This design was run with modified .lib files in place of the original ASAP7 PDK's. Gate delays, capacitances and power were changed (see the excerpt below), so these are not the results of the original ASAP7. The PDK's .lef, .gds and wire RC files are unchanged.

File: src/rtl/clk_divider_pkg.sv
// Shared controller definitions used by the command interpreter and the
// core-clock divider.
//   mode_e : clock generation mode carried on the divider's `option` input
package clk_divider_pkg;

  typedef enum logic {
    MODE_PULSE = 1'b0,  // emit a programmed number of clk_o periods, then idle low
    MODE_AUTO  = 1'b1   // free-run clk_o while enabled
  } mode_e;

endpackage

File: src/rtl/clk_divider.sv
// Gated, divided core clock generator for the processor under test.
// clk_o is a flop output toggled every H = max(divider,1) clk cycles while
// running, giving an exact 50% duty cycle at clk/(2H).
// Ports:
//   clk          system clock, rising edge
//   reset        synchronous active-high reset
//   write_pulse  single-cycle strobe loading `pulse` into the remaining count
//   option       mode select (MODE_PULSE / MODE_AUTO)
//   out_enable   1 = generation allowed, 0 = clk_o forced low
//   divider      half-period length in clk cycles (0 treated as 1)
//   pulse        number of clk_o rising edges to emit in pulse mode
//   clk_o        divided core clock
module clk_divider
  import clk_divider_pkg::*;
#(
  parameter int unsigned COUNTER_BITS = 32,
  parameter int unsigned PULSE_BITS   = 32
) (
  input  logic                    clk,
  input  logic                    reset,
  input  logic                    write_pulse,
  input  logic                    option,
  input  logic                    out_enable,
  input  logic [COUNTER_BITS-1:0] divider,
  input  logic [PULSE_BITS-1:0]   pulse,
  output logic                    clk_o
);

  logic [COUNTER_BITS-1:0] r_half_cnt;
  logic [PULSE_BITS-1:0]   r_remaining;
  logic                    r_clk_o;

  logic [COUNTER_BITS-1:0] w_half_m1;
  logic                    w_auto;
  logic                    w_run;
  logic                    w_toggle;

  always_comb begin
    // H-1 with divider 0 treated as 1 collapses to divider-1 saturated at 0
    w_half_m1 = (divider == '0) ? '0 : divider - COUNTER_BITS'(1);
    w_auto    = (mode_e'(option) == MODE_AUTO);
    // A high phase in progress always runs to completion
    w_run     = out_enable && (w_auto || (r_remaining != '0) || r_clk_o);
    // >= rather than == so a divider reduced below the current count
    // toggles immediately instead of wrapping the counter
    w_toggle  = (r_half_cnt >= w_half_m1);
  end

  always_ff @(posedge clk) begin
    if (reset) begin
      r_clk_o     <= 1'b0;
      r_half_cnt  <= '0;
      r_remaining <= '0;
    end else begin
      if (!out_enable) begin
        r_clk_o    <= 1'b0;
        r_half_cnt <= '0;
      end else if (!w_run) begin
        r_clk_o    <= 1'b0;
        r_half_cnt <= '0;
      end else if (w_toggle) begin
        r_clk_o    <= ~r_clk_o;
        r_half_cnt <= '0;
        if (!r_clk_o && !w_auto) begin
          r_remaining <= r_remaining - PULSE_BITS'(1);
        end
      end else begin
        r_half_cnt <= r_half_cnt + COUNTER_BITS'(1);
      end

      // Later assignment wins: a new load overrides any same-cycle decrement
      if (write_pulse) begin
        r_remaining <= pulse;
      end
    end
  end

  assign clk_o = r_clk_o;

endmodule

File: config.mk
export PLATFORM = asap7
export DESIGN_NAME = clk_divider
export DESIGN_NICKNAME = d
export VERILOG_FILES = /design/src/rtl/clk_divider_pkg.sv /design/src/rtl/clk_divider.sv
export SDC_FILE = /design/constraint.sdc
export NUM_CORES = 1
export LEC_CHECK = 0
export ABC_AREA = 1
export BUFFER_PORTS_ARGS = -buffer_cell BUFx4_ASAP7_75t_R
export CAP_MARGIN = 20
export CORE_ASPECT_RATIO = 1.1
export CORE_UTILIZATION = 45
export CORNER = TC
export CTS_CLUSTER_DIAMETER = 25
export DETAILED_ROUTE_END_ITERATION = 6
export PLACE_DENSITY = 0.76
export SLEW_MARGIN = 20
export SYNTH_ARGS = -nofsm -noshare
export SYNTH_HDL_FRONTEND = slang
export SYNTH_SLANG_ARGS = --single-unit
export TC_NLDM_LIB_FILES = /design/modified/asap7sc7p5t_AO_RVT_TT_nldm_211120.lib /design/modified/asap7sc7p5t_INVBUF_RVT_TT_nldm_220122.lib /design/modified/asap7sc7p5t_OA_RVT_TT_nldm_211120.lib /design/modified/asap7sc7p5t_SIMPLE_RVT_TT_nldm_211120.lib /design/modified/asap7sc7p5t_SEQ_RVT_TT_nldm_220123.lib
export TNS_END_PERCENT = 100
File: constraint.sdc
# times in ps, capacitances in fF
create_clock -name clk -period 1170 [get_ports clk]
set_clock_uncertainty 10 [all_clocks]
set_input_delay 0 -clock clk [delete_from_list [all_inputs] [get_ports clk]]
set_output_delay 0 -clock clk [all_outputs]
set_load 0.5 [all_outputs]
File: asap7_excerpts/config.mk
# From asap7/config.mk (excerpt)
# The design's config.mk overrides what is set with ?=.
export DONT_USE_CELLS          = *x1p*_ASAP7* *xp*_ASAP7*
export DONT_USE_CELLS          += SDF* ICG*
export PLACE_DENSITY ?= 0.60
export MIN_ROUTING_LAYER       ?= M2
export MIN_CLK_ROUTING_LAYER   ?= M4
export MAX_ROUTING_LAYER       ?= M7
File: asap7_excerpts/tech.lef
# From asap7/lef/asap7_tech_1x_201209.lef (excerpt)
LAYER M1
  TYPE ROUTING ;
  DIRECTION VERTICAL ;
  PITCH 0.036 ;
  WIDTH 0.018 ;
END M1
LAYER M2
  TYPE ROUTING ;
  DIRECTION HORIZONTAL ;
  WIDTH 0.018 ;
  PITCH 0.045 0.036 ;
END M2
LAYER M3
  TYPE ROUTING ;
  DIRECTION VERTICAL ;
  PITCH 0.036 ;
  WIDTH 0.018 ;
END M3
LAYER M4
  TYPE ROUTING ;
  DIRECTION HORIZONTAL ;
  PITCH 0.048 ;
  WIDTH 0.024 ;
END M4
LAYER M5
  TYPE ROUTING ;
  DIRECTION VERTICAL ;
  PITCH 0.048 ;
  WIDTH 0.024 ;
END M5
LAYER M6
  TYPE ROUTING ;
  DIRECTION HORIZONTAL ;
  PITCH 0.064 ;
  WIDTH 0.032 ;
END M6
LAYER M7
  TYPE ROUTING ;
  DIRECTION VERTICAL ;
  PITCH 0.064 ;
  WIDTH 0.032 ;
  TYPE ROUTING ;
  DIRECTION VERTICAL ;
END M7
# From asap7/lef/asap7sc7p5t_28_R_1x_220121a.lef (excerpt)
SITE asap7sc7p5t
  CLASS CORE ;
  SIZE 0.054 BY 0.270 ;
END asap7sc7p5t
File: asap7_excerpts/setRC.tcl
# From asap7/setRC.tcl (excerpt)
# kohm/um and fF/um, for estimates until the routed wires are extracted.
set_layer_rc -layer M2 -resistance 4.62311E-02 -capacitance 1.84542E-01
set_layer_rc -layer M3 -resistance 3.63251E-02 -capacitance 1.53955E-01
set_layer_rc -layer M4 -resistance 2.03083E-02 -capacitance 1.89434E-01
set_layer_rc -layer M5 -resistance 1.93005E-02 -capacitance 1.71593E-01
set_layer_rc -layer M6 -resistance 1.18619E-02 -capacitance 1.76146E-01
set_layer_rc -layer M7 -resistance 1.25311E-02 -capacitance 1.47030E-01
set_wire_rc -signal -resistance 3.23151E-02 -capacitance 1.73323E-01
set_wire_rc -clock -resistance 5.13971E-02 -capacitance 1.44549E-01
File: asap7_excerpts/modified/cells.lib
/* modified .lib (not the original values) */
/* An excerpt, not the whole library; the values are the modified ones that the flow read. It holds,
   for a selection of cell families, the type with the most instances after synthesis (run 1). Some
   cells of the worst setup path after layout (run 1) are included. Delay tables are given for some
   arcs of that path, cut to the rows and columns near its slews and loads. The other tables are
   samples, cut to their first index points. Units and nominal conditions, the same in each file,
   are given once. Everything else is left out. */
/* /design/modified/asap7sc7p5t_AO_RVT_TT_nldm_211120.lib (modified) */
library (asap7sc7p5t_AO_RVT_TT_nldm_211120) {
  delay_model : table_lookup;
  capacitive_load_unit (1,ff);
  leakage_power_unit : "1pW";
  time_unit : "1ps";
  voltage_unit : "1V";
  nom_voltage : 0.7;
  lu_table_template (delay_template_7x7_x1) {
    variable_1 : input_net_transition;
    variable_2 : total_output_net_capacitance;
  }
  power_lut_template (power_template_7x7_x1) {
    variable_1 : input_transition_time;
    variable_2 : total_output_net_capacitance;
  }
  cell (AOI21x1_ASAP7_75t_R) {
    area : 0.11664;
    leakage_power () {
      value : 158.699;
    }
    pin (Y) {
      direction : output;
      function : "(!A1 * !B) + (!A2 * !B)";
      timing () {
        related_pin : "A2";
        timing_sense : negative_unate;
        timing_type : combinational;
        cell_rise (delay_template_7x7_x1) {
          index_1 ("20, 40");
          index_2 ("1.44, 2.88");
          values ( \
            "16.6546, 22.1327", \
            "20.7154, 27.0036" \
          );
        }
      }
      internal_power () {
        related_pin : "B";
        when : "(!A1 * !A2)";
        rise_power (power_template_7x7_x1) {
          index_1 ("5, 10");
          index_2 ("0.36, 0.72");
          values ( \
            "0.210535, 0.213811", \
            "0.205767, 0.209841" \
          );
        }
      }
    }
    pin (A1) {
      direction : input;
      capacitance : 1.21265;
    }
    pin (A2) {
      direction : input;
      capacitance : 1.04999;
    }
    pin (B) {
      direction : input;
      capacitance : 1.23646;
    }
  }
}
/* /design/modified/asap7sc7p5t_INVBUF_RVT_TT_nldm_220122.lib (modified) */
library (asap7sc7p5t_INVBUF_RVT_TT_nldm_211120) {
  lu_table_template (delay_template_7x7_x1) {
    variable_1 : input_net_transition;
    variable_2 : total_output_net_capacitance;
  }
  cell (BUFx2_ASAP7_75t_R) {
    area : 0.0729;
    leakage_power () {
      value : 290.587;
    }
    pin (Y) {
      direction : output;
      function : "A";
      timing () {
        related_pin : "A";
        timing_sense : positive_unate;
        timing_type : combinational;
        cell_rise (delay_template_7x7_x1) {
          index_1 ("10, 20, 40");
          index_2 ("1.44, 2.88, 5.76");
          values ( \
            "27.0816, 31.7793, 40.5847", \
            "31.757, 36.4864, 45.0952", \
            "39.5096, 44.3872, 53.0857" \
          );
        }
      }
    }
    pin (A) {
      direction : input;
      capacitance : 0.598392;
    }
  }
  cell (INVx1_ASAP7_75t_R) {
    area : 0.04374;
    leakage_power () {
      value : 83.3888;
    }
    pin (Y) {
      direction : output;
      function : "!A";
      timing () {
        related_pin : "A";
        timing_sense : negative_unate;
        timing_type : combinational;
        cell_rise (delay_template_7x7_x1) {
          index_1 ("5, 10, 20");
          index_2 ("0.72, 1.44");
          values ( \
            "9.04837, 12.892", \
            "11.3962, 15.2168", \
            "15.1871, 20.0019" \
          );
        }
      }
    }
    pin (A) {
      direction : input;
      capacitance : 0.694319;
    }
  }
}
/* /design/modified/asap7sc7p5t_OA_RVT_TT_nldm_211120.lib (modified) */
library (asap7sc7p5t_OA_RVT_TT_nldm_211120) {
  lu_table_template (delay_template_7x7_x1) {
    variable_1 : input_net_transition;
    variable_2 : total_output_net_capacitance;
  }
  cell (OAI21x1_ASAP7_75t_R) {
    area : 0.11664;
    leakage_power () {
      value : 149.891;
    }
    pin (Y) {
      direction : output;
      function : "(!A1 * !A2) + (!B)";
      timing () {
        related_pin : "A1";
        timing_sense : negative_unate;
        timing_type : combinational;
        cell_rise (delay_template_7x7_x1) {
          index_1 ("5, 10, 20");
          index_2 ("0.72, 1.44");
          values ( \
            "13.1211, 16.7404", \
            "15.0477, 18.7033", \
            "19.0439, 22.8892" \
          );
        }
      }
    }
    pin (A1) {
      direction : input;
      capacitance : 1.10128;
    }
    pin (A2) {
      direction : input;
      capacitance : 0.942972;
    }
    pin (B) {
      direction : input;
      capacitance : 1.23818;
    }
  }
}
/* /design/modified/asap7sc7p5t_SIMPLE_RVT_TT_nldm_211120.lib (modified) */
library (asap7sc7p5t_SIMPLE_RVT_TT_nldm_211120) {
  lu_table_template (delay_template_7x7_x1) {
    variable_1 : input_net_transition;
    variable_2 : total_output_net_capacitance;
  }
  power_lut_template (power_template_7x7_x1) {
    variable_1 : input_transition_time;
    variable_2 : total_output_net_capacitance;
  }
  cell (AND3x1_ASAP7_75t_R) {
    area : 0.08748;
    leakage_power () {
      value : 124.942;
    }
    pin (Y) {
      direction : output;
      function : "(A * B * C)";
    }
    pin (A) {
      direction : input;
      capacitance : 0.613345;
    }
    pin (B) {
      direction : input;
      capacitance : 0.575136;
    }
    pin (C) {
      direction : input;
      capacitance : 0.574382;
    }
  }
  cell (AND4x1_ASAP7_75t_R) {
    area : 0.10206;
    pin (Y) {
      direction : output;
      function : "(A * B * C * D)";
      timing () {
        related_pin : "A";
        timing_sense : positive_unate;
        timing_type : combinational;
        cell_fall (delay_template_7x7_x1) {
          index_1 ("20, 40, 80");
          index_2 ("2.88, 5.76, 11.52");
          values ( \
            "27.6186, 37.3059, 56.56", \
            "32.7288, 42.4937, 61.7221", \
            "39.575, 49.4379, 68.8167" \
          );
        }
      }
    }
    pin (A) {
      direction : input;
      capacitance : 0.618405;
    }
    pin (B) {
      direction : input;
      capacitance : 0.574622;
    }
    pin (C) {
      direction : input;
      capacitance : 0.571276;
    }
    pin (D) {
      direction : input;
      capacitance : 0.59049;
    }
  }
  cell (NAND2x1_ASAP7_75t_R) {
    area : 0.08748;
    leakage_power () {
      value : 167.873;
    }
    pin (Y) {
      direction : output;
      function : "(!A) + (!B)";
      timing () {
        related_pin : "B";
        timing_sense : negative_unate;
        timing_type : combinational;
        cell_fall (delay_template_7x7_x1) {
          index_1 ("20, 40");
          index_2 ("0.72, 1.44, 2.88");
          values ( \
            "12.0546, 15.4684, 20.9399", \
            "15.2264, 19.9411, 27.3372" \
          );
        }
      }
    }
    pin (A) {
      direction : input;
      capacitance : 1.30704;
    }
    pin (B) {
      direction : input;
      capacitance : 1.30724;
    }
  }
  cell (NOR2x1_ASAP7_75t_R) {
    area : 0.08748;
    leakage_power () {
      value : 156.74;
    }
    pin (Y) {
      direction : output;
      function : "(!A * !B)";
      internal_power () {
        related_pin : "B";
        rise_power (power_template_7x7_x1) {
          index_1 ("5, 10, 20");
          index_2 ("0.72, 1.44, 2.88");
          values ( \
            "0.16878, 0.172088, 0.174465", \
            "0.163429, 0.168519, 0.169931", \
            "0.159755, 0.162467, 0.16548" \
          );
        }
      }
    }
    pin (A) {
      direction : input;
      capacitance : 1.07146;
    }
    pin (B) {
      direction : input;
      capacitance : 1.08838;
    }
  }
  cell (NOR2x2_ASAP7_75t_R) {
    area : 0.1458;
    pin (Y) {
      direction : output;
      function : "(!A * !B)";
      timing () {
        related_pin : "B";
        timing_sense : negative_unate;
        timing_type : combinational;
        cell_fall (delay_template_7x7_x1) {
          index_1 ("160, 320");
          index_2 ("5.76, 11.52, 23.04");
          values ( \
            "42.7445, 59.576, 84.7849", \
            "57.5767, 80.7687, 114.6" \
          );
        }
      }
    }
    pin (A) {
      direction : input;
      capacitance : 2.06595;
    }
    pin (B) {
      direction : input;
      capacitance : 2.19439;
    }
  }
  cell (OR3x1_ASAP7_75t_R) {
    area : 0.08748;
    leakage_power () {
      value : 115.58;
    }
    pin (Y) {
      direction : output;
      function : "(A) + (B) + (C)";
      timing () {
        related_pin : "A";
        timing_sense : positive_unate;
        timing_type : combinational;
        cell_rise (delay_template_7x7_x1) {
          index_1 ("5, 10");
          index_2 ("0.72, 1.44, 2.88");
          values ( \
            "21.1545, 26.0204, 35.2673", \
            "23.8188, 28.6755, 37.9371" \
          );
        }
      }
    }
    pin (A) {
      direction : input;
      capacitance : 0.526443;
    }
    pin (B) {
      direction : input;
      capacitance : 0.492225;
    }
    pin (C) {
      direction : input;
      capacitance : 0.49248;
    }
  }
  cell (XOR2x2_ASAP7_75t_R) {
    area : 0.16038;
    leakage_power () {
      value : 323.048;
    }
    pin (Y) {
      direction : output;
      function : "(A * !B) + (!A * B)";
      timing () {
        related_pin : "A";
        timing_sense : positive_unate;
        timing_type : combinational;
        when : "!B";
        cell_rise (delay_template_7x7_x1) {
          index_1 ("5, 10");
          index_2 ("1.44, 2.88");
          values ( \
            "36.5078, 42.6993", \
            "38.4196, 44.6069" \
          );
        }
      }
    }
    pin (A) {
      direction : input;
      capacitance : 1.0958;
    }
    pin (B) {
      direction : input;
      capacitance : 1.15672;
    }
  }
}
/* /design/modified/asap7sc7p5t_SEQ_RVT_TT_nldm_220123.lib (modified) */
library (asap7sc7p5t_SEQ_RVT_TT_nldm_220123) {
  lu_table_template (delay_template_7x7) {
    variable_1 : input_net_transition;
    variable_2 : total_output_net_capacitance;
  }
  power_lut_template (passive_power_template_7x1) {
    variable_1 : input_transition_time;
  }
  cell (DFFHQNx1_ASAP7_75t_R) {
    area : 0.2916;
    leakage_power () {
      value : 367.579;
    }
    pin (QN) {
      direction : output;
      function : "IQN";
      timing () {
        related_pin : "CLK";
        timing_sense : non_unate;
        timing_type : rising_edge;
        cell_fall (delay_template_7x7) {
          index_1 ("20, 40");
          index_2 ("2.88, 5.76, 11.52");
          values ( \
            "77.3847, 92.4248, 117.392", \
            "84.1943, 99.2369, 124.222" \
          );
        }
      }
    }
    pin (CLK) {
      direction : input;
      capacitance : 0.621904;
      internal_power () {
        when : "(!D * !QN)";
        fall_power (passive_power_template_7x1) {
          index_1 ("5, 10, 20");
          values ( \
            "0.602529, 0.598925, 0.592731" \
          );
        }
      }
    }
    pin (D) {
      direction : input;
      capacitance : 0.732057;
    }
    ff (IQN,IQNN) {
      clocked_on : "CLK";
      next_state : "!D";
    }
  }
}
(results with the modified .lib)
Word-level counts from Yosys, hierarchy flattened
Cells that the tools add are included.
{ "word_totals": {"register_bits": 65, "out_inout_bits": 1, "word_cells": 31} }
{ "op_classes": {"addsub": 3, "n_lt_le_gt_ge": 1, "mux": 6, "bitwise_logic": 3, "reduce_logical": 15} }
{ "ops": {"columns": ["operator", "n"], "rows": [
  ["2-to-1 mux 32 bit", 6],
  ["subtractor 32 x 1 -> 32 bit, second input constant", 2],
  ["adder 32 x 1 -> 32 bit, second input constant", 1],
  [">= comparator 32 bit", 1],
  ["zero test 32 bit", 1],
  ["nonzero test 32 bit", 1],
  ["nonzero test 2 bit", 4],
  ["AND reduction 4 bit", 1],
  ["OR reduction 4 bit", 1],
  ["NOT 1 bit", 3],
  ["OR reduction 3 bit", 1],
  ["logical AND 1 bit", 2],
  ["zero test 1 bit", 2],
  ["logical OR 1 bit", 2]
]} }

Longest topological paths before layout
Gate-level depths: netlist (run 1).
{ "depth": {"depth_word": 7, "mapped_depth": 21} }

Least setup slack after synthesis (run 1)
Ideal clock, no wire load.
{ "synth_timing": {"kind": "register to register", "start": "register r_remaining[0]", "end": "register r_remaining[23]", "setup_time_ps": 24.0, "t_arrival_ps": 521.9, "slack_ps": 614.0, "path_stages_with_launch": 16, "path_buffers": 2, "path_cell_list": "DFFHQNx1 NAND2x1 NOR3x1 NAND2x1 NOR3x1 AND4x1 AND4x1 AND3x1 AOI21x1 NAND2x1 AOI21x1 BUFx6f BUFx6f NOR3x1 INVx1 AOI21x1"} }
{ "synth_via": {"elab_chain_len": 6, "word_cells_on_any_way": 12, "classes_between": "add/sub: 1; mux: 5; reduce/logical: 6"} }
{ "synth_rtl": {"columns": ["element", "line_no", "rtl"], "rows": [
  ["start, declared", "clk_divider.sv:30", "logic [PULSE_BITS-1:0] r_remaining;"],
  ["start signal, assigned", "clk_divider.sv:65", "r_remaining <= r_remaining - PULSE_BITS'(1);"],
  ["start signal, assigned", "clk_divider.sv:73", "r_remaining <= pulse;"],
  ["subtractor 32 x 1 -> 32 bit or nonzero test 32 bit (tied branches)", "clk_divider.sv:65, clk_divider.sv:43", null],
  ["2-to-1 mux 32 bit or logical OR 1 bit (tied branches)", "clk_divider.sv:64, clk_divider.sv:43", null],
  ["2-to-1 mux 32 bit or logical OR 1 bit (tied branches)", "clk_divider.sv:61, clk_divider.sv:43", null],
  ["2-to-1 mux 32 bit or logical AND 1 bit (tied branches)", "clk_divider.sv:58, clk_divider.sv:43", null],
  ["2-to-1 mux 32 bit or nonzero test 2 bit (tied branches)", null, null],
  ["2-to-1 mux 32 bit or AND reduction 4 bit (tied branches)", null, null]
]} }
Parallel ways exist; a longest one is shown, timed or not. The select of a mux whose other input is x is not followed.
A chain may end at the register's enable or synchronous reset.

Worst setup path after layout (run 1)
{ "layout_timing": {"start": "register r_remaining[0]", "end": "register r_remaining[9]"} }
Same word-level chain as after synthesis.

Cells and area after synthesis (run 1), for the excerpt's cell types
{ "synth_cells_by_type": {"columns": ["cell_type", "n", "area_um2"], "rows": [
  ["NOR2x1", 182, 15.921],
  ["INVx1", 120, 5.249],
  ["AOI21x1", 83, 9.681],
  ["AND3x1", 67, 5.861],
  ["DFFHQNx1", 65, 18.954],
  ["NAND2x1", 57, 4.986],
  ["OAI21x1", 28, 3.266],
  ["AND4x1", 14, 1.429],
  ["BUFx2", 10, 0.729],
  ["XOR2x2", 7, 1.123],
  ["NOR2x2", 4, 0.583],
  ["OR3x1", 2, 0.175],
  ["other types (16)", 229, 27.906],
  ["all cells", 868, 95.864]
]} }

Slew, load and delay along the final worst setup path (run 1)
Extracted parasitics: loads include the wires, and delays are computed at the effective capacitance, not at the whole load.
{ "layout_launch": {"kind": "register to register", "launch_clock_arrival_ps": 99.9} }
{ "layout_arcs": {"columns": ["cell_type", "arc", "edge_in_out", "wire_delay_in_ps", "input_slew_ps", "fanout", "load_cap_fF", "arc_delay_ps", "t_out_ps"], "rows": [
  ["DFFHQNx1", "CLK->QN", "rise->fall", 0.0, 39.3, 5, 5.42, 97.0, 196.9],
  ["NAND2x1", "A->Y", "fall->rise", 0.5, 63.9, 3, 3.37, 48.8, 246.2],
  ["NOR3x1", "A->Y", "rise->fall", 0.2, 55.9, 7, 7.30, 42.4, 288.8],
  ["NAND2x1", "B->Y", "fall->rise", 1.1, 57.2, 3, 4.23, 47.9, 337.8],
  ["NOR3x1", "A->Y", "rise->fall", 0.6, 60.7, 6, 6.13, 40.4, 378.8],
  ["AND4x1", "A->Y", "fall->fall", 0.9, 49.7, 4, 3.42, 36.0, 415.7],
  ["AND4x1", "A->Y", "fall->fall", 0.4, 29.0, 4, 3.46, 31.7, 447.8],
  ["AND3x1", "A->Y", "fall->fall", 0.5, 29.1, 3, 3.08, 30.1, 478.3],
  ["AOI21x1", "A2->Y", "fall->rise", 0.3, 26.2, 2, 2.07, 20.4, 499.1],
  ["NAND2x1", "B->Y", "rise->fall", 0.2, 26.1, 1, 1.37, 16.4, 515.6],
  ["AOI21x1", "B->Y", "fall->rise", 0.1, 18.9, 1, 1.40, 16.9, 532.6],
  ["BUFx6f", "A->Y", "rise->rise", 0.1, 21.0, 44, 63.06, 69.5, 602.3],
  ["NOR2x2", "B->Y", "rise->fall", 38.4, 193.3, 21, 18.72, 80.1, 720.8],
  ["AO21x1", "A1->Y", "fall->fall", 1.4, 102.2, 1, 1.19, 41.2, 763.4],
  ["NOR2x1", "B->Y", "fall->rise", 0.1, 14.6, 1, 0.65, 9.5, 773.0],
  ["BUFx2", "A->Y", "rise->rise", 0.0, 11.3, 1, 0.87, 25.8, 798.9]
]} }
{ "layout_path_end": {"t_arrival_ps": 798.9, "t_required_ps": 1245.7, "slack_ps": 446.8} }

(results with the modified .lib)
==> results of run 1 <==
-- stage by stage --
stage,setup WS [ps],power (mW),instance area [sq um],hold WS (ps)
6_report,447,0.169,113,6.66
5_1_grt,435,0.174,113,1.07
4_1_cts,467,0.169,113,1.95
3_5_place_dp,448,0.118,103,33.5
3_3_place_gp,456,0.118,103,33.6
2_1_floorplan,614,0.109,95.9,-3.45
-- state kept, by name (all words and copies together) (netlist names) --
register,cells
r_half_cnt,32
r_remaining,32
clk_o,1
-- cell usage after synthesis (4+ instances only) --
library cell / number
OA21x2: 23
NOR3x1: 49
BUFx6f: 9
AOI211x1: 4
AO31x2: 4
AND2x2: 48
AOI22x1: 21
BUFx2: 10
NAND3x1: 6
NAND2x2: 4
NOR2x1: 182
AND4x1: 14
AOI21x1: 83
INVx1: 120
NAND2x1: 57
XOR2x2: 7
OAI21x1: 28
AND3x1: 67
NOR2x2: 4
DFFHQNx1: 65
AO21x1: 49
-- worst reg2reg max path: cells and delay by family (launching register included) --
family | cells | stage delay, ps
and+or+nand+nor | 10 | 426
buffers and inverters | 2 | 96
DFF | 1 | 97
AOI/OAI and AO/OA | 3 | 80
-- worst max-delay path by stage --
stage / startpoint / endpoint / slack (ps) / cells past startpoint
floorplan: r_remaining[0] / r_remaining[23] / 614 / 15
global placement: divider[13] / r_half_cnt[31] / 456 / 18
detailed placement: divider[13] / r_half_cnt[31] / 448 / 18
CTS: r_remaining[0] / r_half_cnt[31] / 467 / 12
global route: r_remaining[0] / r_remaining[9] / 435 / 15
finish: r_remaining[0] / r_remaining[9] / 447 / 15
-- area by class of cell --
type / count / area share [%]
tap: 112 / 2.88
timing repair buffer: 194 / 14.3
clock inverter: 7 / 0.476
multi-input combinational: 654 / 60.1
inverter: 121 / 4.68
sequential: 65 / 16.7
clock buffer: 9 / 0.810
-- metal layers --
metal | GRT usage, % | vias up | share of wire [%]
M7 | 0 | - | 0
M4 | 2.23 | 33 | 6.9
M2 | 18.0 | 3975 | 38
M1 | - | 3208 | -
M6 | 0 | 0 | 0
M5 | 1.82 | 0 | 2.0
M3 | 18.9 | 254 | 53
-- power by group --
part | internal, mW | total (mW) | switching [mW]
Sequential | 0.0708 | 0.0741 | 0.00332
Clock | 0.0140 | 0.0461 | 0.0321
Combinational | 0.0205 | 0.0483 | 0.0277
Total | 0.105 | 0.169 | 0.0631
-- kinds of logic (layout without fill, tap and decap cells) --
| logic type | after synthesis | in the layout |
|---|---|---|
| and+or+nand+nor | 435 | 435 |
| AOI/OAI and AO/OA | 212 | 212 |
| buffers and inverters | 149 | 331 |
| DFF | 65 | 65 |
| xor gates and xnor gates | 7 | 7 |
==> key figures, run 1 <==
Status
  • Status: completed

Cells and area
  • Fill cells: between 1000 and 1500
  • Most frequent cells in the layout: NOR2x1, BUFx2, INVx1
  • Final core utilization: between 50% and 60%
  • Final #Nets: 1114
  • Synth-to-layout area growth: 18.3%
  • Non-filler cells in the finished layout: 1162
  • N_diodes: 0
  • Fraction of layout cells with a size suffix above 1: 28.8%
  • Area of the multi-input gates: 68.2 sq um
  • Register area: between 15 and 20 sq um
  • Most common cell after layout, fill and taps aside: NOR2x1

STA
  • Final Critical Period: 723 ps
  • Setup TNS: 0 ps
  • Worst Tran Pin Value: between 200 and 250 ps
  • Headroom to the max-slew limit: 25.5%
  • Fin crit share: 61.8%
  • Final Slew Violations: 0
  • RSZ-0062 raised after global routing: no
  • Achievable frequency: between 1000 and 1500 MHz
  • Final setup violation count: 0
  • Endpoints failing hold: 0

Yosys
  • Unique masters post-synth: 28
  • XOR/XNOR share of the synthesized area: roughly 1.2%
  • Ys Warns: 1
  • Synthesized area per cell: 0.110 sq um
  • Synthesized area: 95.9 sq um
  • Adder-cell share of the synthesized area: 0%
  • Main flop type after synthesis: DFFHQNx1
  • Largest area contributor in the netlist: DFFHQNx1
  • Ys async rst share: 0%
  • Compound-Gate Fraction of Synth Area: between 20% and 30%
  • Share of the synthesized area in the top cell type: between 10% and 20%
  • Sequential area share after synthesis: just under 20%
  • Cells after Synth: just under 900
  • Synthesized Nets: approximately 940
  • Area contributors post-synth: DFFHQNx1, NOR2x1, AOI21x1, NOR3x1, AND3x1
  • Largest family of logic cells by synthesized area: simple AND/OR/NAND/NOR gates
  • Simple-gate share of the synthesized area: around 45%
  • Seq cells post-synth: 65

Worst setup path
  • Worst R2R Path Depth: 15
  • Kind of critical path: reg2reg
  • Most frequent CP cell: NAND2x1
  • Crit path launch type: flip-flop
  • Slowest stage delay, CP: 97 ps
  • Nature of the critical path endpoint: flip-flop
  • Worst Path Required: roughly 1200 ps
  • Crit path arrival time: 799 ps
  • CP bufs+invs: 2
  • R2r setup slk: 447 ps
  • R2R Path End: r_remaining[9]
  • Slowest cell on crit path: DFFHQNx1
  • Max Fanout on Critical Path: 44
  • Top cell family by delay on the critical path: simple AND/OR/NAND/NOR gates
  • Worst-path cell chain: NAND2x1 -> NOR3x1 -> NAND2x1 -> NOR3x1 -> AND4x1 -> AND4x1 -> AND3x1 -> AOI21x1 -> NAND2x1 -> AOI21x1 -> BUFx6f -> NOR2x2 -> AO21x1 -> NOR2x1 -> BUFx2
  • Reg2reg start: r_remaining[0]

Clock tree
  • H-tree lvl count: 3
  • Hold Buf Count CTS: ~120
  • Clock Tree Buf Depth: 2
  • Clk sink count: 65
  • Clock root cell: BUFx4
  • CTS tree: built
  • CTS Buf Count: 9
  • Clk slew on worst S/H paths: roughly 40 ps
  • Postcts setup bufs: 0
  • Clock Latency Late Sink: 101 ps
  • CTS-repair resized insts: 0

Flow run
  • Max-cap viol count: 0

GRT
  • GR Util All Layers: 8.51%
  • Vias in the first global route: about 7200
  • First-pass GRT wire length: approximately 3100 microns
  • Global route overflow: 0
  • Largest net degree at the start of global routing: 45

Route
  • DRT iter0 DRCs: slightly below 90
  • Vias per inst: 6.43
  • WL/cell: 1.61 microns
  • Final ANT Viol Nets: 0
  • M4 WL: ~130 microns
  • Drc violations: 0
  • M3 wire length: between 900 and 1000 microns
  • Via count: approximately 7500
  • Drt total wl: about 1900 microns
  • Pre-antenna DRT Iters: 3
  • WL M2: between 700 and 800 microns

Floorplan
  • Initial Util: approximately 46%
  • IO Count: 70
  • Die area: ~280 sq um
  • Core box area: between 200 and 250 sq um
  • Row cnt: 56
  • Die width: between 15 and 20 microns
  • Chip height: between 15 and 20 microns

Hold path
  • Worst Hold Endpoint: r_remaining[11]
  • Worst min-delay path class: in2reg
  • Hold Startpoint: pulse[11]
  • Worst Hold Depth: 6

Place
  • I/O Buffers: between 60 and 70
  • GP Congestion: roughly 0.54
  • Hpwl dp: about 1400 microns
  • Placed insts: 1024

Power
  • Pwr Density: 1490 mW/mm^2
  • Leak: between 150 and 200 nW
  • VDD IR-drop max: 0.634 mV
Note: power is estimated with default switching activity, not from simulation.
==> run 2, diff against run 1 <==
--- a/config.mk
+++ b/config.mk
@@ -5,7 +5,7 @@
 export SDC_FILE = /design/constraint.sdc
 export NUM_CORES = 1
 export LEC_CHECK = 0
-export ABC_AREA = 1
+export ABC_AREA = 0
 export BUFFER_PORTS_ARGS = -buffer_cell BUFx4_ASAP7_75t_R
 export CAP_MARGIN = 20
 export CORE_ASPECT_RATIO = 1.1
@@ -13,7 +13,7 @@
 export CORNER = TC
 export CTS_CLUSTER_DIAMETER = 25
 export DETAILED_ROUTE_END_ITERATION = 6
-export PLACE_DENSITY = 0.76
+export PLACE_DENSITY = 0.79
 export SLEW_MARGIN = 20
 export SYNTH_ARGS = -nofsm -noshare
 export SYNTH_HDL_FRONTEND = slang
==> constraint.sdc (replaced) <==
# times in ps, capacitances in fF
create_clock -name clk -period 610 [get_ports clk]
set_clock_uncertainty 10 [all_clocks]
set_input_delay 0 -clock clk [delete_from_list [all_inputs] [get_ports clk]]
set_output_delay 0 -clock clk [all_outputs]
set_load 0.5 [all_outputs]
(results with the modified .lib)
==> run 2 against run 1 <==
Against the previous run: the flow now finishes with violations (setup timing); non-clock buffer count grew 97; via count grew 10%; sequential power grew 94%; combinational power grew 83%; hold slack lost 3.7 ps; clock power grew 110%; die area shrank 6.6%; setup slack lost 610 ps; largest power group unchanged; highest routed layer unchanged.
==> key figures, run 2 <==
Status
  • Status: finished with violations
  • Failing checks: setup timing

Power
  • NetSw: between 0.1 and 0.15 mW
  • Leak: 194 nW
  • Reg power frac: 43.7%
  • VDD IR-drop max: 1.04 mV
  • Pwr Density: about 2800 mW/mm^2
  • Clock share of power: just under 30%
  • Net Sw Frac: between 30% and 40%
  • Total Power: roughly 0.33 mW
  • Logic pwr share: 26.9%
  • P_int: roughly 0.21 mW

Place
  • DP Worst Slack: -195 ps
  • Hpwl dp: 1480 microns
  • I/O Buffers: between 60 and 70
  • Area after DPL: 107 sq um
  • Placed insts: between 1000 and 1500
  • GP Congestion: just under 0.6

Yosys
  • Area contributors post-synth: DFFHQNx1, AND3x1, OR3x1, NAND2x1, OA21x2
  • Main flop type after synthesis: DFFHQNx1
  • Sequential area share after synthesis: between 20% and 30%
  • Synthesized Nets: roughly 830
  • Unique masters post-synth: 34
  • Synth top cells by count: AND3x1, DFFHQNx1, OR3x1, NAND2x1, INVx1
  • Cell with the most instances after synthesis: AND3x1
  • Cells after Synth: 758
  • Synthesized area per cell: between 0.1 and 0.15 sq um
  • Synthesized area: 88.7 sq um
  • Ys Warns: 1
  • Share of the synthesized area in the top cell type: 21.4%
  • Ys async rst share: 0%
  • Seq cells post-synth: 65
  • Largest area contributor in the netlist: DFFHQNx1

Route
  • M4 WL: around 190 microns
  • M3 wire length: 1090 microns
  • Pre-antenna DRT Iters: 5
  • Drc violations: 0
  • Via count: between 8000 and 9000
  • Drt total wl: around 2100 microns
  • WL/cell: ~1.9 microns
  • WL M2: around 760 microns
  • DRT iter0 DRCs: ~260
  • Vias per inst: about 7.3
  • Final ANT Viol Nets: 0

STA
  • Worst Tran Pin Value: 195 ps
  • Setup TNS: -3989 ps
  • Final Slew Violations: 0
  • Endpoints failing hold: 0
  • Headroom to the max-slew limit: 39.0%
  • Final Critical Period: around 770 ps
  • RSZ-0062 raised after global routing: yes
  • Worst hold slack: just under 3 ps
  • Fin crit share: 127%
  • Achievable frequency: about 1300 MHz
  • Setup WS post-layout: -163 ps
  • Final setup violation count: 65

Worst setup path
  • Most frequent CP cell: OR4x1
  • Crit path launch type: flip-flop
  • Max Fanout on Critical Path: 3
  • Worst Path Required: between 600 and 700 ps
  • Slowest cell on crit path: OR5x1
  • Worst-path cell chain: OR5x1 -> OR5x1 -> OR4x1 -> OR3x1 -> OR4x1 -> OR4x1 -> OR2x2 -> OR4x1 -> OR4x1 -> NAND2x1 -> AND2x2
  • Crit path arrival time: between 800 and 900 ps
  • Slowest stage delay, CP: 88 ps
  • Nature of the critical path endpoint: flip-flop
  • Kind of critical path: reg2reg

Flow run
  • Max-cap viol count: 0

GRT
  • GR Util All Layers: approximately a tenth
  • Vias in the first global route: approximately 7500
  • Global route overflow: 0
  • Largest net degree at the start of global routing: 55
  • First-pass GRT wire length: 3380 microns

Floorplan
  • Die area: 257 sq um
  • Row cnt: between 50 and 60
  • Initial Util: roughly 46%
  • Chip height: roughly 17 microns
  • IO Count: 70
  • Die width: about 15 microns
  • Core box area: about 190 sq um

Cells and area
  • Non-filler cells in the finished layout: between 1000 and 1500
  • Fin area: approximately 120 sq um
  • Most frequent cells in the layout: BUFx3, AND3x1, BUFx4, BUFx2, DFFHQNx1
  • Most common cell after layout, fill and taps aside: BUFx3
  • Synth-to-layout area growth: 32.9%
  • N_diodes: 0
  • Final core utilization: between 60 and 70%
  • Fraction of layout cells with a size suffix above 1: 48.8%
  • Final #Nets: 1085

Clock tree
  • Clock Tree Buf Depth: 2
  • CTS Buf Count: 9
  • Clk slew on worst S/H paths: between 40 and 50 ps
  • Clock root cell: BUFx4
  • CTS tree: built
  • Clock Latency Late Sink: around 100 ps
  • Clk sink count: between 60 and 70
  • H-tree lvl count: 3

Hold path
  • Worst min-delay path class: in2reg
[run 2: changes by cell type after synthesis, moves of 36 or more]
cell / change
INVx1: -71
AOI21x1: -62
NOR3x1: -40
OR3x1: +61
BUFx2: +36
NOR2x1: -155
[run 2: worst max-delay path, delay by kind of cell, from the launching register on]
family	cells	cell delay, ps
DFF	1	76
and+or+nand+nor	11	673
[run 2: per-layer routing]
metal / vias to the layer above / GRT usage (%) / part of all wire, %
M1: 3357 / - / -
M2: 4325 / 22.3 / 37
M3: 476 / 20.7 / 52
M4: 60 / 1.97 / 9.1
M5: 0 / 2.20 / 2.1
M6: 0 / 0 / 0
M7: - / 0 / 0
[run 2: final cells by class]
class,instances,area [sq um]
clock buffer,9,0.919
clock inverter,7,1.15
fill,988,76.6
inverter,49,2.16
multi-input combinational,600,64.9
sequential,65,19.0
tap,108,3.15
timing repair buffer,291,26.7
[run 2: power groups by stage]
stage	logic [mW]	clock network (mW)	registers (mW)
after floorplan	0.0537	0	0.150
after global placement	0.0782	0	0.150
after detailed placement	0.0789	0	0.150
after CTS	0.0878	0.0969	0.144
after global routing	0.0926	0.101	0.144
final	0.0886	0.0966	0.144
[run 2: cells by family (layout without fill, tap and decap cells)]
logic type	Yosys count	count (layout)	synth area share, %
AND/OR/NAND/NOR	382	385	41.0
AO/OA/AOI/OAI	185	185	26.1
buffers and inverters	96	356	6.30
flip-flops	65	65	21.4
XOR/XNOR	27	27	4.88
adder cells (fa/ha/maj)	3	3	0.444
[run 2: path summary, 6_finish.rpt]
path	slack [ps]	cells past startpoint	start	endpoint
worst max register to register	-163	11	r_half_cnt[3]	r_half_cnt[31]
worst max-delay path	-163	11	r_half_cnt[3]	r_half_cnt[31]
worst min register to register	74	2	r_half_cnt[23]	r_half_cnt[24]
worst min-delay path	3	6	pulse[19]	r_remaining[19]
[run 2: repair_timing]
action / CTS / global route
gates cloned: 7 / 2
pin swaps: 29 / 24
endpoints found under the setup margin: 63 / 65
setup buffers: 9 / 7
gates resized for setup: 25 / 5
hold endpoints to repair: 36 / 0
hold buffers: 77 / 0
==> run 3, diff against run 2 <==
--- a/config.mk
+++ b/config.mk
@@ -19,4 +19,4 @@
 export SYNTH_HDL_FRONTEND = slang
 export SYNTH_SLANG_ARGS = --single-unit
 export TC_NLDM_LIB_FILES = /design/modified/asap7sc7p5t_AO_RVT_TT_nldm_211120.lib /design/modified/asap7sc7p5t_INVBUF_RVT_TT_nldm_220122.lib /design/modified/asap7sc7p5t_OA_RVT_TT_nldm_211120.lib /design/modified/asap7sc7p5t_SIMPLE_RVT_TT_nldm_211120.lib /design/modified/asap7sc7p5t_SEQ_RVT_TT_nldm_220123.lib
-export TNS_END_PERCENT = 100
+export TNS_END_PERCENT = 1
==> constraint.sdc (replaced) <==
# times in ps, capacitances in fF
create_clock -name clk -period 610 [get_ports clk]
set_clock_uncertainty 10 [all_clocks]
set_input_delay 0 -clock clk [delete_from_list [all_inputs] [get_ports clk]]
set_output_delay 0 -clock clk [all_outputs]
set_load 5 [all_outputs]
(results with the modified .lib)
==> run 3 against run 2 <==
Against the previous run: the run still ends with setup timing unresolved; utilization fell by 1.7 points; die area unchanged; first-iteration DRC count is 13% lower; non-clock buffer count decreased by 17; maximum frequency increased by 0.54%; combinational power fell by 2%; wire length fell by 5.6%; count of clock-buffer cells in the layout unchanged; sequential power about the same; critical endpoint is now r_half_cnt[28]; highest routed layer unchanged.
==> key figures, run 3 (synthesis gave the netlist of run 2 again) <==
Status
  • Status: finished with violations
  • Failing checks: setup timing

Floorplan
  • Core box area: just under 200 sq um
  • IO Count: 70
  • Die area: 257 sq um
  • Chip height: 16.7 microns
  • Initial Util: a little under half
  • Die width: 15.4 microns
  • Row cnt: between 50 and 60

Clock tree
  • CTS tree: built
  • Clock Tree Buf Depth: 2
  • H-tree lvl count: 3
  • CTS Buf Count: 9
  • Clock root cell: BUFx4
  • Clk sink count: 65
  • Clk slew on worst S/H paths: roughly 39 ps
  • Clock Latency Late Sink: approximately 100 ps

Worst setup path
  • CP startpoint: r_half_cnt[3]
  • Max Fanout on Critical Path: 3
  • Crit path launch type: flip-flop
  • Crit path arrival time: about 840 ps
  • Kind of critical path: reg2reg
  • Worst Path Required: just under 700 ps
  • Reg2reg start: r_half_cnt[3]
  • Nature of the critical path endpoint: flip-flop

Cells and area
  • Synth-to-layout area growth: 29.1%
  • Fill cells: roughly 1000
  • Final core utilization: 58.9%
  • Most common cell after layout, fill and taps aside: BUFx3
  • Most frequent cells in the layout: BUFx3, AND3x1, BUFx4
  • Final #Nets: 1065
  • Fraction of layout cells with a size suffix above 1: ~48%
  • N_diodes: 0

Route
  • Pre-antenna DRT Iters: 5
  • Vias per inst: 7.25
  • Via count: 8037
  • DRT iter0 DRCs: 226
  • Final ANT Viol Nets: 0
  • Drt total wl: 1970 microns
  • Drc violations: 0
  • WL/cell: 1.78 microns

STA
  • Endpoints failing hold: 0
  • Final Slew Violations: 0
  • Worst Tran Pin Value: 186 ps
  • RSZ-0062 raised after global routing: yes
  • Achievable frequency: between 1000 and 1500 MHz
  • Final setup violation count: between 60 and 70
  • Worst hold slack: around 3.7 ps
  • Setup WS post-layout: -159 ps
  • Setup TNS: -3743 ps
  • Final Critical Period: slightly below 800 ps
  • Headroom to the max-slew limit: 42.0%
  • Fin crit share: 126%

GRT
  • GRT M2 Usage: 21.3%
  • M4 Usage GRT: ~2.3%
  • Largest net degree at the start of global routing: 56
  • GRT M3 Usage: about a fifth
  • GR Util All Layers: a little under a tenth
  • Global route overflow: 0
  • First-pass GRT wire length: approximately 3300 microns
  • Vias in the first global route: between 7000 and 8000
  • Most Crowded Layer GR: M2

Power
  • Leak: between 150 and 200 nW
  • VDD IR-drop max: 0.910 mV
  • Pwr Density: between 2000 and 3000 mW/mm^2
  • Total Power: 0.318 mW

Flow run
  • Max-cap viol count: 0

Place
  • GP Congestion: approximately 0.57
  • I/O Buffers: just under 70
  • Hpwl dp: 1490 microns

Hold path
  • Worst min-delay path class: in2reg
  • Hold Startpoint: reset
-- run 3: cell count changes in the layout (fill, tap and decap cells not counted), sizes merged --
cell,delta
CKINVDC,-2
BUF,-17
AND2,-3
INV,+2
-- run 3: path summary, 6_finish.rpt --
kind	depth (start not counted)	endpoint	slack [ps]
max	11	r_half_cnt[28]	-159
max reg2reg	11	r_half_cnt[28]	-159
min	4	r_remaining[4]	4
min reg2reg	2	r_half_cnt[24]	79
-- run 3: where the power goes --
part,internal (mW),switching [mW]
clock,0.0267,0.0600
sequential,0.138,0.00630
combinational,0.0449,0.0422
-- run 3: per-layer routing --
metal / wire length [microns] / share of wire (%)
M2: 728 / 37
M3: 1000 / 51
M4: 193 / 9.8
M5: 50 / 2.5
M6: 0 / 0
M7: 0 / 0
-- run 3: final cells by class --
cell class / instances / area [sq um] / share of cell area (%)
clock buffers: 9 / 0.919 / 0.802
clock inverters: 7 / 0.539 / 0.471
inverters: 49 / 2.16 / 1.88
multi-input cells: 597 / 64.3 / 56.2
flip-flops and latches: 65 / 19.0 / 16.5
well taps: 108 / 3.15 / 2.75
repair buffers: 274 / 24.5 / 21.4
-- run 3: timing repair --
action	in CTS	in global routing
setup buffers	3	0
hold buffers	67	4
resized for setup	7	0
hold endpoints to repair	46	4
setup endpoints to repair	64	64
pin swaps	27	2
-- run 3: critical path, cell delays in order, from the launching register on --
cell,delay (ps)
DFFHQNx1,73
OR5x1,86
OR5x1,76
OR4x1,73
OR3x1,58
OR4x1,73
OR4x1,69
OR2x2,49
OR4x1,66
BUFx3,43
XNOR2x2,49
AND3x1,26
-- run 3: stage by stage --
stage / worst slack (ps) / std cells / cell area [sq um]
after global placement: -190 / 1019 / 107
after global routing: -172 / 1109 / 115
after floorplan: -326 / 758 / 88.8
after CTS: -154 / 1105 / 114
final: -159 / 1109 / 115
after detailed placement: -199 / 1019 / 107
